The PDK used here is IHP SG13G2 with a modified .lib file: the timing, capacitance and power values were changed, while the .lef, .gds and wire RC files are unchanged. All results below are for the modified .lib, and differ from what the original PDK gives.

<file path="src/rtl/uart_rx_pkg.sv">
// -----------------------------------------------------------------------------
// uart_rx_pkg
// Shared UART definitions for the receive path: default baud divisor, frame
// data width, line idle level, the receiver state encoding, and a helper that
// derives the half-bit sample offset from the bit period.
// No ports (package).
// -----------------------------------------------------------------------------
package uart_rx_pkg;

    localparam int   DEFAULT_CLKS_PER_BIT = 217;
    localparam int   DATA_BITS            = 8;
    localparam logic LINE_IDLE            = 1'b1;

    // Receiver states. Values 5..7 are unused and recover to RX_WAIT_IDLE.
    typedef enum logic [2:0] {
        RX_WAIT_IDLE = 3'd0,
        RX_IDLE      = 3'd1,
        RX_START_BIT = 3'd2,
        RX_DATA_BITS = 3'd3,
        RX_STOP_BIT  = 3'd4
    } rx_state_e;

    // Cycles from the start-bit detection to the middle of the start bit.
    function automatic int half_bit(input int clks_per_bit);
        return (clks_per_bit - 1) / 2;
    endfunction

endpackage

</file>
<file path="src/rtl/sync_2ff.sv">
// -----------------------------------------------------------------------------
// sync_2ff
// Two-flop synchroniser for asynchronous inputs. Both stages reset to
// RST_VAL so the synchronised output presents a known level while in reset.
// Ports:
//   clk_i  : destination clock
//   rst_ni : asynchronous active-low reset
//   d_i    : asynchronous input bits
//   q_o    : synchronised output bits (two clock latency)
// -----------------------------------------------------------------------------
module sync_2ff #(
    parameter int   WIDTH   = 1,
    parameter logic RST_VAL = 1'b1
) (
    input  logic             clk_i,
    input  logic             rst_ni,
    input  logic [WIDTH-1:0] d_i,
    output logic [WIDTH-1:0] q_o
);

    logic [WIDTH-1:0] meta_q;
    logic [WIDTH-1:0] sync_q;

    // Each bit is synchronised independently; no multi-bit coherence implied.
    for (genvar gi = 0; gi < WIDTH; gi++) begin : g_bit
        always_ff @(posedge clk_i or negedge rst_ni) begin
            if (!rst_ni) begin
                meta_q[gi] <= RST_VAL;
                sync_q[gi] <= RST_VAL;
            end else begin
                meta_q[gi] <= d_i[gi];
                sync_q[gi] <= meta_q[gi];
            end
        end
    end

    assign q_o = sync_q;

endmodule

</file>
<file path="src/rtl/uart_rx.sv">
// -----------------------------------------------------------------------------
// uart_rx
// 8N1 UART receiver. Synchronises the RX pin, detects the start bit, samples
// each bit at its middle and presents the received byte with a one-cycle
// valid strobe. A bad (low) stop bit gives a one-cycle framing-error strobe
// and leaves the last good byte in place.
// Ports:
//   i_Clk          : system clock
//   i_Rst_L        : asynchronous active-low reset
//   i_RX_Serial    : raw asynchronous UART line, idle high
//   o_RX_Byte      : last correctly received byte
//   o_RX_DV        : one-cycle strobe, new byte on o_RX_Byte
//   o_RX_Frame_Err : one-cycle strobe, stop bit sampled low
//   o_RX_Busy      : high while a frame is being received
// CLKS_PER_BIT must be at least 4 and match the transmitter.
// -----------------------------------------------------------------------------
module uart_rx
    import uart_rx_pkg::*;
#(
    parameter int CLKS_PER_BIT = DEFAULT_CLKS_PER_BIT
) (
    input  logic       i_Clk,
    input  logic       i_Rst_L,
    input  logic       i_RX_Serial,
    output logic [7:0] o_RX_Byte,
    output logic       o_RX_DV,
    output logic       o_RX_Frame_Err,
    output logic       o_RX_Busy
);

    localparam int CNT_W = $clog2(CLKS_PER_BIT) + 1;
    localparam int IDX_W = $clog2(DATA_BITS);

    localparam logic [CNT_W-1:0] CNT_HALF = CNT_W'(half_bit(CLKS_PER_BIT));
    localparam logic [CNT_W-1:0] CNT_LAST = CNT_W'(CLKS_PER_BIT - 1);
    localparam logic [CNT_W-1:0] CNT_ONE  = CNT_W'(1);
    localparam logic [IDX_W-1:0] IDX_LAST = IDX_W'(DATA_BITS - 1);
    localparam logic [IDX_W-1:0] IDX_ONE  = IDX_W'(1);

    logic                 rx_sync;

    rx_state_e            state_q, state_d;
    logic [CNT_W-1:0]     cnt_q,   cnt_d;
    logic [IDX_W-1:0]     idx_q,   idx_d;
    logic [DATA_BITS-1:0] shift_q, shift_d;
    logic [DATA_BITS-1:0] byte_q,  byte_d;
    logic                 dv_q,    dv_d;
    logic                 fe_q,    fe_d;
    logic                 busy_q,  busy_d;

    // Synchroniser resets to the idle level so reset never looks like a
    // start bit.
    sync_2ff #(
        .WIDTH   (1),
        .RST_VAL (LINE_IDLE)
    ) u_sync (
        .clk_i  (i_Clk),
        .rst_ni (i_Rst_L),
        .d_i    (i_RX_Serial),
        .q_o    (rx_sync)
    );

    always_ff @(posedge i_Clk or negedge i_Rst_L) begin
        if (!i_Rst_L) begin
            state_q <= RX_WAIT_IDLE;
            cnt_q   <= '0;
            idx_q   <= '0;
            shift_q <= '0;
            byte_q  <= '0;
            dv_q    <= 1'b0;
            fe_q    <= 1'b0;
            busy_q  <= 1'b0;
        end else begin
            state_q <= state_d;
            cnt_q   <= cnt_d;
            idx_q   <= idx_d;
            shift_q <= shift_d;
            byte_q  <= byte_d;
            dv_q    <= dv_d;
            fe_q    <= fe_d;
            busy_q  <= busy_d;
        end
    end

    always_comb begin
        state_d = state_q;
        cnt_d   = cnt_q + CNT_ONE;
        idx_d   = idx_q;
        shift_d = shift_q;
        byte_d  = byte_q;
        dv_d    = 1'b0;
        fe_d    = 1'b0;
        busy_d  = busy_q;

        case (state_q)
            // Holds off after reset or a framing error until the line is
            // seen idle, so a stuck-low line cannot retrigger frames.
            RX_WAIT_IDLE: begin
                cnt_d  = '0;
                busy_d = 1'b0;
                if (rx_sync == LINE_IDLE) begin
                    state_d = RX_IDLE;
                end
            end

            RX_IDLE: begin
                cnt_d = '0;
                idx_d = '0;
                if (rx_sync != LINE_IDLE) begin
                    state_d = RX_START_BIT;
                    busy_d  = 1'b1;
                end
            end

            // Re-check the line at mid start bit to reject short glitches.
            RX_START_BIT: begin
                if (cnt_q == CNT_HALF) begin
                    cnt_d = '0;
                    if (rx_sync != LINE_IDLE) begin
                        state_d = RX_DATA_BITS;
                    end else begin
                        state_d = RX_IDLE;
                        busy_d  = 1'b0;
                    end
                end
            end

            // From mid start bit, every full bit period lands mid data bit.
            RX_DATA_BITS: begin
                if (cnt_q == CNT_LAST) begin
                    cnt_d          = '0;
                    shift_d[idx_q] = rx_sync;
                    if (idx_q == IDX_LAST) begin
                        state_d = RX_STOP_BIT;
                    end else begin
                        idx_d = idx_q + IDX_ONE;
                    end
                end
            end

            // Leaving here mid stop bit re-arms early enough to catch a
            // back-to-back start edge.
            RX_STOP_BIT: begin
                if (cnt_q == CNT_LAST) begin
                    cnt_d   = '0;
                    state_d = RX_WAIT_IDLE;
                    busy_d  = 1'b0;
                    if (rx_sync == LINE_IDLE) begin
                        byte_d = shift_q;
                        dv_d   = 1'b1;
                    end else begin
                        fe_d = 1'b1;
                    end
                end
            end

            default: begin
                state_d = RX_WAIT_IDLE;
                cnt_d   = '0;
                busy_d  = 1'b0;
            end
        endcase
    end

    assign o_RX_Byte      = byte_q;
    assign o_RX_DV        = dv_q;
    assign o_RX_Frame_Err = fe_q;
    assign o_RX_Busy      = busy_q;

endmodule

</file>
<file path="config.mk">
export PLATFORM = ihp-sg13g2
export DESIGN_NAME = uart_rx
export DESIGN_NICKNAME = d
export VERILOG_FILES = /design/src/rtl/uart_rx_pkg.sv /design/src/rtl/sync_2ff.sv /design/src/rtl/uart_rx.sv
export SDC_FILE = /design/constraint.sdc
export NUM_CORES = 1
export LEC_CHECK = 0
export BUFFER_PORTS_ARGS = -buffer_cell sg13g2_buf_2
export CAP_MARGIN = 25
export CORE_ASPECT_RATIO = 1.25
export CORE_MARGIN = 18
export CORE_UTILIZATION = 58
export CTS_CLUSTER_DIAMETER = 100
export DETAILED_ROUTE_END_ITERATION = 12
export LIB_FILES = /design/modified/sg13g2_stdcell_typ_1p20V_25C.lib
export MAX_ROUTING_LAYER = Metal4
export PLACE_DENSITY = 0.84
export SYNTH_ARGS = -nofsm -noshare
export SYNTH_HDL_FRONTEND = slang
export SYNTH_SLANG_ARGS = --single-unit
</file>
<file path="constraint.sdc">
create_clock -name i_Clk -period 1.1 [get_ports i_Clk]
set_clock_uncertainty 0.15 [all_clocks]
set_input_delay 0.165 -clock i_Clk [delete_from_list [all_inputs] [get_ports i_Clk]]
set_output_delay 0.165 -clock i_Clk [all_outputs]
set_load 0.005 [all_outputs]
</file>
<file path="ihp-sg13g2_excerpts/config.mk">
# From ihp-sg13g2/config.mk (excerpt)
# A value set with ?= is a default, which the design's own settings replace.
export DONT_USE_CELLS += \
sg13g2_lgcp_1 \
sg13g2_sighold \
sg13g2_slgcp_1 \
sg13g2_dfrbp_2
export CORE_MARGIN ?= 17.5
export PLACE_DENSITY ?= 0.65
export MIN_ROUTING_LAYER    ?= Metal2
export MAX_ROUTING_LAYER    ?= Metal5
</file>
<file path="ihp-sg13g2_excerpts/tech.lef">
# From ihp-sg13g2/lef/sg13g2_tech.lef (excerpt)
LAYER Metal2
  TYPE ROUTING ;
  DIRECTION VERTICAL ;
  PITCH 0.48 ;
  WIDTH 0.20 ;
END Metal2
LAYER Metal3
  TYPE ROUTING ;
  DIRECTION HORIZONTAL ;
  PITCH 0.42 ;
  WIDTH 0.20 ;
END Metal3
LAYER Metal4
  TYPE ROUTING ;
  DIRECTION VERTICAL ;
  PITCH 0.48 ;
  WIDTH 0.20 ;
END Metal4
LAYER Metal5
  TYPE ROUTING ;
  DIRECTION HORIZONTAL ;
  PITCH 0.42 ;
  WIDTH 0.20 ;
END Metal5
# From ihp-sg13g2/lef/sg13g2_stdcell.lef (excerpt)
SITE CoreSite
  CLASS CORE ;
  SIZE 0.48 BY 3.78 ;
END CoreSite
</file>
<file path="ihp-sg13g2_excerpts/setRC.tcl">
# From ihp-sg13g2/setRC.tcl (excerpt)
# kohm/um and pF/um, for estimates until the routed wires are extracted.
set_layer_rc -layer Metal2 -resistance 2.53519E-03 -capacitance 1.69121E-04
set_layer_rc -layer Metal3 -resistance 1.54329E-03 -capacitance 1.82832E-04
set_layer_rc -layer Metal4 -resistance 6.31424E-04 -capacitance 1.66454E-04
set_layer_rc -layer Metal5 -resistance 6.84051E-04 -capacitance 8.57431E-05
set_wire_rc -signal -resistance 2.07259E-03 -capacitance 1.73072E-04
set_wire_rc -clock -resistance 2.48603E-03 -capacitance 1.44812E-04
</file>
<file path="ihp-sg13g2_excerpts/modified/cells.lib">
/* modified .lib: these are not the original PDK's values */
/* Excerpt of the modified library that the flow read. It holds, for a selection of cell families,
   the type with the most total area after synthesis of run 1. It also covers part of the worst
   setup path after synthesis of run 1. Some of that path's arcs have their delay table, with only
   the index points near the path's slews and loads. Where several tables fit an arc's edges, the
   slowest sets its delay; tables that set no delay on this path are left out. The other tables are
   samples, cut to their first index points. Everything else is left out. */
/* /design/modified/sg13g2_stdcell_typ_1p20V_25C.lib (modified) */
library (sg13g2_stdcell_typ_1p20V_25C) {
  delay_model : table_lookup;
  capacitive_load_unit (1,pf);
  leakage_power_unit : "1pW";
  time_unit : "1ns";
  voltage_unit : "1V";
  nom_voltage : 1.2;
  power_lut_template (POWER_7x7ds1) {
    variable_1 : input_transition_time;
    variable_2 : total_output_net_capacitance;
  }
  lu_table_template (TIMING_DELAY_7x7ds1) {
    variable_1 : input_net_transition;
    variable_2 : total_output_net_capacitance;
  }
  power_lut_template (passive_POWER_7x1ds1) {
    variable_1 : input_transition_time;
  }
  cell (sg13g2_a21o_1) {
    area : 12.7008;
    cell_leakage_power : 180.457;
    pin (X) {
      direction : "output";
      function : "((A1*A2)+B1)";
      timing () {
        related_pin : "A1";
        timing_sense : positive_unate;
        timing_type : combinational;
        cell_rise (TIMING_DELAY_7x7ds1) {
          index_1 ("0.0186, 0.0966");
          index_2 ("0.001, 0.0234, 0.039");
          values ( \
            "0.0468458, 0.0878468, 0.113374", \
            "0.0676529, 0.108726, 0.134242" \
          );
        }
      }
    }
    pin (A1) {
      direction : "input";
      capacitance : 0.00293499;
      rise_capacitance : 0.00292678;
      fall_capacitance : 0.00294321;
    }
    pin (A2) {
      direction : "input";
      capacitance : 0.00303193;
      rise_capacitance : 0.0030795;
      fall_capacitance : 0.00298434;
    }
    pin (B1) {
      direction : "input";
      capacitance : 0.00284216;
      rise_capacitance : 0.00291164;
      fall_capacitance : 0.00277269;
    }
  }
  cell (sg13g2_and4_1) {
    area : 14.5152;
    cell_leakage_power : 203.558;
    pin (X) {
      direction : "output";
      function : "(A*B*C*D)";
      timing () {
        related_pin : "A";
        timing_sense : positive_unate;
        timing_type : combinational;
        cell_rise (TIMING_DELAY_7x7ds1) {
          index_1 ("0.0186, 0.0966, 0.174");
          index_2 ("0.001, 0.0234, 0.039");
          values ( \
            "0.0625807, 0.108158, 0.13322", \
            "0.079123, 0.125077, 0.150095", \
            "0.0926338, 0.139092, 0.164277" \
          );
        }
      }
    }
    pin (A) {
      direction : "input";
      capacitance : 0.00189582;
      rise_capacitance : 0.00188512;
      fall_capacitance : 0.00190651;
    }
    pin (B) {
      direction : "input";
      capacitance : 0.00199663;
      rise_capacitance : 0.00202421;
      fall_capacitance : 0.00196905;
    }
    pin (C) {
      direction : "input";
      capacitance : 0.00199295;
      rise_capacitance : 0.00202798;
      fall_capacitance : 0.00195793;
    }
    pin (D) {
      direction : "input";
      capacitance : 0.00199932;
      rise_capacitance : 0.0020419;
      fall_capacitance : 0.00195674;
    }
  }
  cell (sg13g2_buf_4) {
    area : 14.5152;
    cell_leakage_power : 678.082;
    pin (X) {
      direction : "output";
      function : "A";
      timing () {
        related_pin : "A";
        timing_sense : positive_unate;
        timing_type : combinational;
        cell_rise (TIMING_DELAY_7x7ds1) {
          index_1 ("0.0186, 0.0966");
          index_2 ("0.001, 0.0936, 0.156");
          values ( \
            "0.0389745, 0.0805596, 0.104772", \
            "0.0619091, 0.104145, 0.128231" \
          );
        }
      }
    }
    pin (A) {
      direction : "input";
      capacitance : 0.00318385;
      rise_capacitance : 0.00331891;
      fall_capacitance : 0.00304879;
    }
  }
  cell (sg13g2_dfrbpq_1) {
    area : 48.9888;
    cell_leakage_power : 653.46;
    pin (Q) {
      direction : "output";
      function : "IQ";
      timing () {
        related_pin : "CLK";
        timing_sense : non_unate;
        timing_type : rising_edge;
        cell_fall (TIMING_DELAY_7x7ds1) {
          index_1 ("0.0186, 0.0966, 0.174");
          index_2 ("0.001, 0.0234");
          values ( \
            "0.0802282, 0.108741", \
            "0.0997849, 0.128364", \
            "0.112932, 0.141496" \
          );
        }
      }
    }
    pin (CLK) {
      direction : "input";
      capacitance : 0.00238192;
      rise_capacitance : 0.00255364;
      fall_capacitance : 0.00218159;
      internal_power () {
        rise_power (passive_POWER_7x1ds1) {
          index_1 ("0.0186, 0.0966");
          values ( \
            "0.010384, 0.0100209" \
          );
        }
      }
    }
    pin (D) {
      direction : "input";
      capacitance : 0.00122087;
      rise_capacitance : 0.0012122;
      fall_capacitance : 0.00122956;
    }
    pin (RESET_B) {
      direction : "input";
      capacitance : 0.00437453;
      rise_capacitance : 0.00438307;
      fall_capacitance : 0.00436741;
    }
    ff (IQ,IQN) {
      clear : "RESET_B'";
      clocked_on : "CLK";
      next_state : "D";
    }
  }
  cell (sg13g2_inv_1) {
    area : 5.4432;
    cell_leakage_power : 122.856;
    pin (Y) {
      direction : "output";
      function : "!(A)";
      timing () {
        related_pin : "A";
        timing_sense : negative_unate;
        timing_type : combinational;
        cell_rise (TIMING_DELAY_7x7ds1) {
          index_1 ("0.0186, 0.0966, 0.174");
          index_2 ("0.001, 0.0234, 0.039");
          values ( \
            "0.0121332, 0.0500892, 0.0756008", \
            "0.0235017, 0.0751536, 0.101682", \
            "0.029181, 0.0950077, 0.12463" \
          );
        }
      }
    }
    pin (A) {
      direction : "input";
      capacitance : 0.00278143;
      rise_capacitance : 0.00283162;
      fall_capacitance : 0.00273124;
    }
  }
  cell (sg13g2_mux2_1) {
    area : 18.144;
    cell_leakage_power : 261.119;
    pin (X) {
      direction : "output";
      function : "(!S*A0)+(S*A1)";
      timing () {
        related_pin : "S";
        timing_sense : negative_unate;
        timing_type : combinational;
        when : "(A0 * !A1)";
        cell_fall (TIMING_DELAY_7x7ds1) {
          index_1 ("0.0186, 0.0966");
          index_2 ("0.001, 0.0234");
          values ( \
            "0.137221, 0.202637", \
            "0.170272, 0.235617" \
          );
        }
      }
      internal_power () {
        related_pin : "S";
        rise_power (POWER_7x7ds1) {
          index_1 ("0.0186, 0.0966, 0.174");
          index_2 ("0.001, 0.0234");
          values ( \
            "0.0149767, 0.0156047", \
            "0.014826, 0.0154221", \
            "0.0147745, 0.0152538" \
          );
        }
      }
    }
    pin (A0) {
      direction : "input";
      capacitance : 0.00236347;
      rise_capacitance : 0.00239956;
      fall_capacitance : 0.00232737;
    }
    pin (A1) {
      direction : "input";
      capacitance : 0.00245192;
      rise_capacitance : 0.00248787;
      fall_capacitance : 0.00241597;
    }
    pin (S) {
      direction : "input";
      capacitance : 0.00429276;
      rise_capacitance : 0.0043321;
      fall_capacitance : 0.00425343;
    }
  }
  cell (sg13g2_nand4_1) {
    area : 10.8864;
    cell_leakage_power : 144.683;
    pin (Y) {
      direction : "output";
      function : "!(A*B*C*D)";
      timing () {
        related_pin : "A";
        timing_sense : negative_unate;
        timing_type : combinational;
        cell_fall (TIMING_DELAY_7x7ds1) {
          index_1 ("0.0966, 0.174");
          index_2 ("0.001, 0.0234, 0.039");
          values ( \
            "0.0483046, 0.156311, 0.22763", \
            "0.0589877, 0.175592, 0.24736" \
          );
        }
      }
    }
    pin (A) {
      direction : "input";
      capacitance : 0.00238295;
      rise_capacitance : 0.00240905;
      fall_capacitance : 0.00235685;
    }
    pin (B) {
      direction : "input";
      capacitance : 0.00249858;
      rise_capacitance : 0.00257879;
      fall_capacitance : 0.00241836;
    }
    pin (C) {
      direction : "input";
      capacitance : 0.00251413;
      rise_capacitance : 0.00260489;
      fall_capacitance : 0.00242337;
    }
    pin (D) {
      direction : "input";
      capacitance : 0.00248945;
      rise_capacitance : 0.00259065;
      fall_capacitance : 0.00238826;
    }
  }
  cell (sg13g2_nor2_1) {
    area : 7.2576;
    cell_leakage_power : 135.165;
    pin (Y) {
      direction : "output";
      function : "!(A+B)";
      internal_power () {
        related_pin : "B";
        rise_power (POWER_7x7ds1) {
          index_1 ("0.0186, 0.0966");
          index_2 ("0.001, 0.0234");
          values ( \
            "0.00388612, 0.00461298", \
            "0.003741, 0.00417232" \
          );
        }
      }
    }
    pin (A) {
      direction : "input";
      capacitance : 0.00285824;
      rise_capacitance : 0.00283145;
      fall_capacitance : 0.00288503;
    }
    pin (B) {
      direction : "input";
      capacitance : 0.00274392;
      rise_capacitance : 0.0028132;
      fall_capacitance : 0.00267462;
    }
  }
  cell (sg13g2_nor3_1) {
    area : 9.072;
    pin (Y) {
      direction : "output";
      function : "!(A+B+C)";
      timing () {
        related_pin : "A";
        timing_sense : negative_unate;
        timing_type : combinational;
        cell_rise (TIMING_DELAY_7x7ds1) {
          index_1 ("0.0186, 0.0966");
          index_2 ("0.001, 0.0234");
          values ( \
            "0.0545043, 0.195677", \
            "0.0726614, 0.215119" \
          );
        }
      }
    }
    pin (A) {
      direction : "input";
      capacitance : 0.00283032;
      rise_capacitance : 0.00279192;
      fall_capacitance : 0.00286871;
    }
    pin (B) {
      direction : "input";
      capacitance : 0.00284092;
      rise_capacitance : 0.00283189;
      fall_capacitance : 0.00284997;
    }
    pin (C) {
      direction : "input";
      capacitance : 0.00272483;
      rise_capacitance : 0.00279761;
      fall_capacitance : 0.00265206;
    }
  }
  cell (sg13g2_nor3_2) {
    area : 16.3296;
    pin (Y) {
      direction : "output";
      function : "!(A+B+C)";
      timing () {
        related_pin : "A";
        timing_sense : negative_unate;
        timing_type : combinational;
        cell_rise (TIMING_DELAY_7x7ds1) {
          index_1 ("0.0966, 0.174");
          index_2 ("0.001, 0.0468, 0.078");
          values ( \
            "0.0673722, 0.214328, 0.312176", \
            "0.0779402, 0.229762, 0.327637" \
          );
        }
      }
    }
    pin (A) {
      direction : "input";
      capacitance : 0.00541411;
      rise_capacitance : 0.00535228;
      fall_capacitance : 0.00547594;
    }
    pin (B) {
      direction : "input";
      capacitance : 0.00540669;
      rise_capacitance : 0.00540514;
      fall_capacitance : 0.00540823;
    }
    pin (C) {
      direction : "input";
      capacitance : 0.00523754;
      rise_capacitance : 0.00539856;
      fall_capacitance : 0.00507651;
    }
  }
  cell (sg13g2_o21ai_1) {
    area : 9.072;
    cell_leakage_power : 258.346;
    pin (Y) {
      direction : "output";
      function : "!((A1+A2)*B1)";
      timing () {
        related_pin : "A1";
        timing_sense : negative_unate;
        timing_type : combinational;
        cell_rise (TIMING_DELAY_7x7ds1) {
          index_1 ("0.0186, 0.0966");
          index_2 ("0.001, 0.0234");
          values ( \
            "0.046789, 0.156539", \
            "0.0667438, 0.179222" \
          );
        }
      }
    }
    pin (A1) {
      direction : "input";
      capacitance : 0.00397843;
      rise_capacitance : 0.00408773;
      fall_capacitance : 0.00386913;
    }
    pin (A2) {
      direction : "input";
      capacitance : 0.00394191;
      rise_capacitance : 0.0041625;
      fall_capacitance : 0.00372132;
    }
    pin (B1) {
      direction : "input";
      capacitance : 0.00378736;
      rise_capacitance : 0.00389355;
      fall_capacitance : 0.00368118;
    }
  }
  cell (sg13g2_or3_2) {
    area : 14.5152;
    cell_leakage_power : 316.916;
    pin (X) {
      direction : "output";
      function : "(A+B+C)";
      timing () {
        related_pin : "A";
        timing_sense : positive_unate;
        timing_type : combinational;
        cell_rise (TIMING_DELAY_7x7ds1) {
          index_1 ("0.0186, 0.0966, 0.174");
          index_2 ("0.001, 0.0468");
          values ( \
            "0.061809, 0.122945", \
            "0.0981434, 0.159865", \
            "0.124175, 0.187581" \
          );
        }
      }
    }
    pin (A) {
      direction : "input";
      capacitance : 0.00222369;
      rise_capacitance : 0.00223082;
      fall_capacitance : 0.00221656;
    }
    pin (B) {
      direction : "input";
      capacitance : 0.00216852;
      rise_capacitance : 0.00219844;
      fall_capacitance : 0.00213861;
    }
    pin (C) {
      direction : "input";
      capacitance : 0.00206117;
      rise_capacitance : 0.0021457;
      fall_capacitance : 0.00197664;
    }
  }
  cell (sg13g2_xor2_1) {
    area : 14.5152;
    cell_leakage_power : 218.084;
    pin (X) {
      direction : "output";
      function : "(A^B)";
      timing () {
        related_pin : "A";
        timing_sense : non_unate;
        timing_type : combinational;
        cell_rise (TIMING_DELAY_7x7ds1) {
          index_1 ("0.0186, 0.0966");
          index_2 ("0.001, 0.0234");
          values ( \
            "0.038172, 0.123934", \
            "0.0567707, 0.145449" \
          );
        }
      }
    }
    pin (A) {
      direction : "input";
      capacitance : 0.00511329;
      rise_capacitance : 0.00517415;
      fall_capacitance : 0.00505242;
    }
    pin (B) {
      direction : "input";
      capacitance : 0.00457069;
      rise_capacitance : 0.00464293;
      fall_capacitance : 0.00449846;
    }
  }
}
</file>
Results with the modified .lib:
# == The excerpt's cells in the synthesized netlist of run 1 ==
# synth_cells_by_type
cell,count,total_area_um2
dfrbpq_1,36,1763.6
mux2_1,16,290.3
nor2_1,17,123.4
nand4_1,10,108.9
xor2_1,6,87.1
a21o_1,5,63.5
o21ai_1,5,45.4
inv_1,7,38.1
nor3_2,2,32.7
and4_1,2,29.0
buf_4,2,29.0
nor3_1,2,18.1
or3_2,1,14.5
other types (17),51,518.8
total,162,3162.4

# == Cell delays on the worst setup path before layout of run 1 ==
# No wires, ideal clock.
# synth_launch
path_type,reg-to-reg
launch_clk_at_ns,0.0000
# synth_path_arcs
cell,pins,edge_in_out,in_slew_ns,fanout,load_cap_pF,cell_delay_ns
dfrbpq_1,CLK -> Q,rise -> fall,0.0000,7,0.0197,0.0994
nor3_1,A -> Y,fall -> rise,0.0354,4,0.0094,0.1118
nand4_1,A -> Y,rise -> fall,0.1107,5,0.0176,0.1315
nor3_2,A -> Y,fall -> rise,0.1328,2,0.0072,0.0927
mux2_1,S -> X,rise -> fall,0.0637,1,0.0012,0.1570
# synth_path_end
t_arrival_ns,0.5923
required_time_ns,0.8869
path_slack_ns,0.2946

Results with the modified .lib:
==> results of run 1 <==
registers in the layout (all words and copies together) (netlist names):
register and count:
cnt_q 9, o_RX_Byte 8, shift_q 8, idx_q 3
state_q 3, o_RX_Busy 1, o_RX_DV 1, o_RX_Frame_Err 1
u_sync.meta_q 1, u_sync.q_o 1
power by group through the flow:
stage               logic [mW]  clock network, mW  registers, mW
floorplan                0.333                  0           1.91
global placement         0.403                  0           1.93
detailed placement       0.408                  0           1.94
CTS                      0.420              0.818           1.93
global route             0.465              0.875           1.95
finish                   0.418              0.798           1.93
cell usage after synthesis (all sizes together):
library cell  number
xnor2              2
nand3b             2
nand4             10
a221oi             3
nand2              8
nand3              9
xor2               6
a21oi              6
nor4               2
and3               2
nor2b              5
or3                1
o21ai              5
dfrbpq            36
nand2b             2
nor3               4
a21o               5
mux2              16
buf                5
or2                1
a22oi              3
and2               2
and4               3
inv                7
nor2              17
critical path: cells and delay by family, from the launching register on:
family,cells,cell delay (ps)
AND/OR/NAND/NOR,3,380
buffers and inverters,1,90
flip-flops,1,120
multiplexers,1,130
layout by cell type, fill, tap and decap left out, drive strengths merged:
| cell | netlist | layout |
|---|---|---|
| mux2 | 16 | 16 |
| and3 | 2 | 2 |
| dlygate4sd3 | 0 | 2 |
| or3 | 1 | 1 |
| o21ai | 5 | 5 |
| nor2 | 17 | 17 |
| nand3 | 9 | 9 |
| xnor2 | 2 | 2 |
| a21oi | 6 | 6 |
| nor2b | 5 | 5 |
| or2 | 1 | 1 |
| xor2 | 6 | 6 |
| a22oi | 3 | 3 |
| buf | 5 | 37 |
| nand2 | 8 | 8 |
| and4 | 3 | 3 |
| nand3b | 2 | 2 |
| nor4 | 2 | 2 |
| and2 | 2 | 2 |
| nand4 | 10 | 10 |
| nand2b | 2 | 2 |
| a221oi | 3 | 3 |
| a21o | 5 | 5 |
| inv | 7 | 7 |
| nor3 | 4 | 4 |
| dfrbpq | 36 | 36 |
how the worst max path moves through the flow:
stage                         from      endpoint  slack [ps]  cells after the start
after CTS                 cnt_q[4]  o_RX_Byte[6]         160                      5
after global placement    cnt_q[4]  o_RX_Byte[7]         200                      5
final                     cnt_q[4]  o_RX_Byte[6]         170                      5
after global routing      cnt_q[4]  o_RX_Byte[6]          90                      5
after detailed placement  cnt_q[4]  o_RX_Byte[0]         170                      5
after floorplan           cnt_q[0]    shift_q[7]         290                      4
routing by layer:
layer   track usage, %  vias up  routed length (um)
Metal5               -        -                   0
Metal4               0        0                 262
Metal3           8.112       49                1821
Metal2           18.02      614                2646
Metal1               -      678                   -
stage by stage:
| step | util (%) | cells | hold slack, ps | worst slack [ps] | instance area [um2] |
|---|---|---|---|---|---|
| after floorplan | - | 162 | -56.09 | 294.6 | 3163 |
| after global placement | 63.05 | 181 | -55.48 | 202.3 | 3291 |
| after detailed placement | 63.05 | 181 | -55.78 | 167.1 | 3291 |
| after CTS | 66.88 | 196 | 15.38 | 161.0 | 3491 |
| after global routing | 66.88 | 196 | 15.90 | 91.14 | 3491 |
| final | 66.88 | 196 | 12.87 | 165.1 | 3491 |
cells by family (layout without fill, tap and decap cells):
group                  Yosys count  count (layout)
AO/OA/AOI/OAI                   22              22
AND/OR/NAND/NOR                 68              68
multiplexers                    16              16
flip-flops                      36              36
buffers and inverters           12              46
XOR/XNOR                         8               8
final cells by class:
class,count,area share (%)
repair buffers,26,6.601
flip-flops and latches,36,50.52
multi-input cells,114,37.01
inverters,7,1.091
clock buffers,13,4.782
timing repair:
action                                 4_1_cts  5_1_grt
hold buffers                                 2        0
setup buffers                                0        0
endpoints found under the hold margin        2        0
==> metrics, run 1 <==
final setup violation count=0; total global routing overflow=0; Hold Path Class=reg -> reg; Max-cap violations=0; vias post-DR=1,341; Simple-Gate Fraction of Synth Area=20.43%; Net Switching=559.3 uW; cell taking the most area after synthesis=dfrbpq_1; die area=12,100 um2; RSZ-0062 raised after global routing=no; FF-to-FF setup slack=170 ps; outcome=finished clean; P_int=2.588 mW; Avg WL per Cell=24.13 um; Sw Share=17.77%; delay of the slowest cell on the worst path=140 ps; R2R cell count=5; H-tree Lvls=3; Mapped Cells=162; startpoint types=flop; Clock transition at path regs=20 ps; Core ar.=5220 um2; number of vias per cell=6.842; sequential power share=61.3%; initial antenna violation count=0; worst reg2reg endpoint=o_RX_Byte[6]; library cells used by synthesis=30; pwr dens=901.5 nW/um2; Post-Syn Area per Cell=19.52 um2; Resized cells post-CTS=0; WP data arrival=830 ps; TritonCTS Buffers=9; Area growth syn-to-layout=10.38%; crit end category=flop; # Taps=0; Clk network pwr share=25.4%; post-synthesis mux area share=9.180%; global-route wire length before repair=7.999 mm; crit-path cells=nor2b_1 > and4_1 > nand3_1 > buf_1 > mux2_1; routed wire length=4.729 mm; Max-slew headroom=93.51%; multi-input combinational cell area=1292 um2; Crit path required time=1000 ps; largest family of logic cells by synthesized area=simple AND/OR/NAND/NOR gates; CP Class=reg -> reg; number of buffers added on ports=13; Hold Crit Depth=1; share of cells above drive strength 1=15.31%; max-fanout violation count=0; Yosys top cell area share=55.77%; Starting Density=60.58%; root buffer cell=buf_4; Worst-Margin Slew=162.7 ps; I/O pins=14; DRC=0; Yosys reg bits=36; die span in y=118.6 um; fin nets=197; gr usage total=8.642%; Syn Nets=165; # rows=21; Max Fclk=1070 MHz; pin count of the biggest net entering global routing=9; ANT nets after route=0; top cells by area, synth=dfrbpq_1 56%, mux2_1 9.2%, nor2_1 3.9%; yosys warns=1; Compound-Gate Fraction of Synth Area=7.570%; Final Slew Violations=0; Worst Hold Path EP=cnt_q[0]; leakage=198.6 nW; worst vdd rail ir drop=5.862 mV; FILL cells=247; TNS Setup=0 ps; Seq/Total Area, Yosys=55.77%; Worst R2R Start=cnt_q[4]; fin crit period=934.9 ps; Reg area=1764 um2; CP max-delay cell=and4_1; Power, Total=3.147 mW; Comb pwr share=13.3%; Iter 0 DRT Violations=90; Clock Path Buffers=2; GP Congestion=0.5696; CTS tree=built; Hold Violations, Final=0; clk sinks=36; n_diodes=0; worst skew pair latency=110 ps; final worst-path cycle share=84.99%; hold path startpoint=cnt_q[0]; Die X-Extent=102.0 um; XOR/XNOR Fraction of Synth Area=3.672%; vias in the first global route=1,308; DP HPWL=3.634 mm; worst-path fanout max=7; Pre-antenna DRT Iters=4; mapped cell area=3162 um2
No activity file was read; power rests on OpenSTA's default activity.
==> run 2, diff against run 1 <==
- CORE_UTILIZATION: 58 -> 53
- PLACE_DENSITY: 0.84 -> 0.81
- clock period: 1.1 -> 0.85 ns (I/O delays scaled with it)
Results with the modified .lib:
==> metrics, run 2 (same netlist as run 1, synthesis figures left out) <==
Crit path required time=750 ps (-250 ps); Net Switching=753.6 uW (+35%); Starting Density=55.40% (-5.2 points); final setup violation count=0 (unchanged); DRC=0 (unchanged); Min Hold Slack=5.705 ps (-7.164 ps); pin count of the biggest net entering global routing=9 (unchanged); Reg with most FFs=cnt_q; Hold Violations, Final=0 (unchanged); final instance area=3587 um2 (+2.8%); # Taps=0 (unchanged); P_int=3.428 mW (+32%); global-route wire length before repair=8.136 mm (+1.7%); Final Slew Violations=0 (unchanged); fin crit period=806.0 ps (-128.9 ps); Reg area=1765 um2 (+0.10%); worst skew pair latency=110 ps (about the same); Clock transition at path regs=20 ps (about the same); Area growth syn-to-layout=13.43%; number of buffers added on ports=13 (unchanged); Max-slew headroom=94.50% (+0.99 points); CP Class=reg -> reg; die span in y=122.4 um (+3.2%); Worst R2R Start=cnt_q[6]; Max Fclk=1241 MHz (+16%); Sw Share=18.02% (+0.25 points); Power, Total=4.182 mW (+33%); share of cells above drive strength 1=16.50% (+1.2 points); most common cell after layout, fill and taps aside=dfrbpq_1; worst-path fanout max=7 (unchanged); DR WL Metal4=345 um (+32%); root buffer cell=buf_4; sequential power share=59.7% (-1.6 points); Die X-Extent=105.1 um (+3.0%); crit end category=flop; final setup margin=43.99 ps (-121.1 ps); GP Congestion=0.5592 (-1.8%); R2R cell count=5 (unchanged); Comb pwr share=15.8% (+2.5 points); RSZ-0062 raised after global routing=no; WP data arrival=700 ps (-130 ps); worst vdd rail ir drop=12.17 mV (+110%); multi-input combinational cell area=1303 um2 (+0.84%); Largest register FFs=9 (unchanged); H-tree Lvls=3 (unchanged); Hold Crit Depth=1 (unchanged); CTS tree=built; n_diodes=0 (unchanged); Placement Setup Slack=32.68 ps (-134.5 ps); TNS Setup=0 ps (unchanged); Core ar.=5708 um2 (+9.3%); Clk network pwr share=24.5% (-0.9 points); Metal2 WL=2.727 mm (+3.1%); outcome=finished clean; hold path startpoint=cnt_q[0]; FILL cells=275 (+11%); Avg WL per Cell=23.91 um (-0.91%); gr usage total=8.463% (-0.18 points); Worst-Margin Slew=138.0 ps (-24.73 ps); commonest non-fill, non-tap cells in the layout=35 x dfrbpq_1, 19 x buf_1, 18 x buf_2; Clock Path Buffers=2 (unchanged); number of vias per cell=6.592 (-3.6%); Iter 0 DRT Violations=131 (+46%); Pre-antenna DRT Iters=4 (unchanged); vias post-DR=1,358 (+1.3%); leakage=242.2 nW (+22%); die area=12,860 um2 (+6.3%); vias in the first global route=1,360 (+4.0%); pwr dens=1166 nW/um2 (+29%); Hold Path Class=reg -> reg; fin nets=207 (+5.1%); total global routing overflow=0 (unchanged); dpl cell area=3358 um2 (+2.0%); initial antenna violation count=0 (unchanged); Metal3 wire length=1.853 mm (+1.8%); # rows=22 (+4.8%); Max-cap violations=0 (unchanged); routed wire length=4.925 mm (+4.1%); TritonCTS Buffers=9 (unchanged); I/O pins=14 (unchanged); startpoint types=flop; ANT nets after route=0 (unchanged); DP HPWL=3.813 mm (+4.9%); Worst Setup SP=cnt_q[6]; clk sinks=36 (unchanged); final worst-path cycle share=94.82% (+9.8 points); max-fanout violation count=0 (unchanged)
[run 2: worst paths after layout]
check	end	slack, ps
setup / recovery	o_RX_Byte[6]	40
hold / removal	cnt_q[0]	6
setup reg to reg	o_RX_Byte[6]	40
hold reg to reg	cnt_q[0]	6
max in group asynchronous	o_RX_Byte[1]	200
min in group asynchronous	u_sync.q_o	170
[run 2: timing repair]
| item | CTS | global route |
|---|---|---|
| gates resized for setup | 0 | 3 |
| endpoints found under the setup margin | 0 | 15 |
| hold endpoints to repair | 5 | 0 |
| hold buffers | 3 | 0 |
| setup buffers | 0 | 0 |
[run 2: critical path: stages (launching register included)]
cell and delay (ps):
dfrbpq_1 110, nor2b_1 100, and4_1 100, nand3_1 50, buf_1 80, mux2_1 150
[run 2: layout make-up]
type                       count  share of cell area [%]
clock buffer                  13                   4.654
inverter                       7                   1.062
timing repair buffer          36                   8.751
multi-input combinational    114                   36.32
sequential                    36                   49.22
[run 2: metal layers]
| metal | vias up | GRT usage [%] | part of all wire, % |
|---|---|---|---|
| Metal1 | 696 | - | - |
| Metal4 | 0 | 0.2746 | 7.0 |
| Metal5 | - | - | 0 |
| Metal3 | 64 | 7.905 | 38 |
| Metal2 | 598 | 17.42 | 55 |
[run 2: power by group through the flow]
| stage | registers, mW | logic (mW) | clock network (mW) |
|---|---|---|---|
| finish | 2.50 | 0.660 | 1.03 |
| CTS | 2.48 | 0.643 | 1.04 |
| global route | 2.52 | 0.729 | 1.12 |
| global placement | 2.48 | 0.602 | 0 |
| floorplan | 2.47 | 0.431 | 0 |
| detailed placement | 2.49 | 0.622 | 0 |
[run 2: metrics by stage]
stage	util (%)	instances
5_1_grt	62.84	206
3_5_place_dp	58.84	190
4_1_cts	62.62	206
3_3_place_gp	58.84	190
6_report	62.84	206
2_1_floorplan	-	162
==> run 3, diff against run 2 <==
- BUFFER_PORTS_ARGS: -buffer_cell sg13g2_buf_2 -> -buffer_cell sg13g2_buf_4
Results with the modified .lib:
==> metrics, run 3 (same netlist as run 1, synthesis figures left out) <==
TritonCTS Buffers=9 (unchanged); Sw Share=18.61% (+0.59 points); H-tree Lvls=3 (unchanged); Min Hold Slack=16.95 ps (+11.25 ps); die span in y=122.4 um (unchanged); share of cells above drive strength 1=15.46% (-1.0 points); Comb pwr share=16.3% (+0.5 points); pwr dens=1151 nW/um2 (-1.3%); Max-cap violations=0 (unchanged); final instance area=3661 um2 (+2.1%); TNS Setup=0 ps (unchanged); dpl cell area=3435 um2 (+2.3%); Final Slew Violations=0 (unchanged); vias post-DR=1,405 (+3.5%); total global routing overflow=0 (unchanged); die area=12,860 um2 (unchanged); ANT nets after route=0 (unchanged); leakage=238.5 nW (-1.5%); Worst-Margin Slew=142.6 ps (+4.644 ps); fin nets=208 (+0.48%); commonest non-fill, non-tap cells in the layout=36 x dfrbpq_1, 22 x buf_4, 21 x buf_1; Core ar.=5708 um2 (unchanged); initial antenna violation count=0 (unchanged); n_diodes=0 (unchanged); Max Fclk=1219 MHz (-1.7%); P_int=3.430 mW (about the same); Net Switching=784.4 uW (+4.1%); GP Congestion=0.5575 (-0.30%); Crit path required time=750 ps (about the same); startpoint types=flop; Max-slew headroom=94.31% (-0.19 points); I/O pins=14 (unchanged); routed wire length=5.221 mm (+6.0%); Clk network pwr share=24.8% (+0.3 points); CTS tree=built; R2R cell count=5 (unchanged); Iter 0 DRT Violations=139 (+6.1%); most common cell after layout, fill and taps aside=dfrbpq_1; Worst Setup SP=cnt_q[1]; Hold Violations, Final=0 (unchanged); Setup Buffers After CTS=0 (unchanged); # rows=22 (unchanged); final worst-path cycle share=96.48% (+1.7 points); Die X-Extent=105.1 um (unchanged); Worst R2R Start=cnt_q[1]; worst vdd rail ir drop=8.726 mV (-28%); root buffer cell=buf_4; gr usage total=8.789% (+0.33 points); worst-path fanout max=6 (-1); fin crit period=820.1 ps (+14.06 ps); DP HPWL=4.014 mm (+5.3%); number of buffers added on ports=13 (unchanged); max-fanout violation count=0 (unchanged); worst skew pair latency=110 ps (about the same); Clock Path Buffers=2 (unchanged); Largest register FFs=9 (unchanged); sequential power share=58.9% (-0.8 points); clk sinks=36 (unchanged); Reg with most FFs=cnt_q; final core occ=64.14% (+1.3 points); number of vias per cell=6.787 (+3.0%); Hold Path Class=reg -> reg; global-route wire length before repair=8.294 mm (+1.9%); worst reg2reg endpoint=shift_q[2]; Avg WL per Cell=25.22 um (+5.5%); crit end category=flop; Pre-antenna DRT Iters=4 (unchanged); vias in the first global route=1,368 (+0.59%); FF-to-FF setup slack=30 ps (about the same); # Taps=0 (unchanged); DRC=0 (unchanged); final setup violation count=0 (unchanged); pin count of the biggest net entering global routing=9 (unchanged); Critical path destination=shift_q[2]; Starting Density=55.40% (unchanged); Area growth syn-to-layout=15.78%; Clock transition at path regs=20 ps (about the same); CP Class=reg -> reg; outcome=finished clean; WP data arrival=720 ps (+20 ps)
run 3: changes by cell type in the layout (fill, tap and decap cells not counted), sizes merged:
cell | previous run | this run
buf | 46 | 47
run 3: worst max-delay path, cell delays in order, from the launching register on:
cell      delay (ps)
dfrbpq_1         110
or3_2            160
nor3_2            70
buf_1             60
nand3_1           60
mux2_1           140
run 3: repair_timing:
item / in CTS / in global routing
gates resized for setup: 0 / 2
endpoints found under the hold margin: 5 / 0
setup endpoints to repair: 0 / 8
hold buffers: 3 / 0
run 3: layout make-up:
type,count,area (um2)
Clock buffer,13,166.9
Fill cell,267,2047
Inverter,7,38.10
Multi-Input combinational cell,114,1303
Sequential cell,36,1764
Timing Repair Buffer,37,390.1
run 3: per-layer routing:
| metal | track usage, % | wire length, um | up-vias |
|---|---|---|---|
| Metal1 | - | - | 709 |
| Metal3 | 8.019 | 1927 | 67 |
| Metal5 | - | 0 | - |
| Metal2 | 17.50 | 2821 | 629 |
| Metal4 | 1.138 | 472 | 0 |
run 3: per-stage QoR:
step	power, mW	worst slack, ps	instances
after global routing	4.402	-2.753	207
after global placement	3.094	47.55	191
after detailed placement	3.132	37.82	191
after floorplan	2.906	44.61	162
final	4.215	29.93	207
after CTS	4.217	32.12	207
run 3: worst min-delay path by stage:
stage / from / endpoint / slack [ps] / depth (start not counted)
floorplan: u_sync.meta_q / u_sync.q_o / -60 / 0
global placement: u_sync.meta_q / u_sync.q_o / -60 / 0
finish: state_q[1] / state_q[1] / 20 / 2
detailed placement: u_sync.meta_q / u_sync.q_o / -50 / 0
global route: state_q[1] / state_q[1] / 30 / 2
CTS: state_q[1] / state_q[1] / 20 / 2
run 3: power groups by stage:
stage               sequential [mW]  combinational [mW]  clock (mW)
finish                         2.48               0.687        1.04
global route                   2.50               0.747        1.15
CTS                            2.48               0.668        1.07
detailed placement             2.49               0.645           0
global placement               2.47               0.619           0
floorplan                      2.47               0.431           0
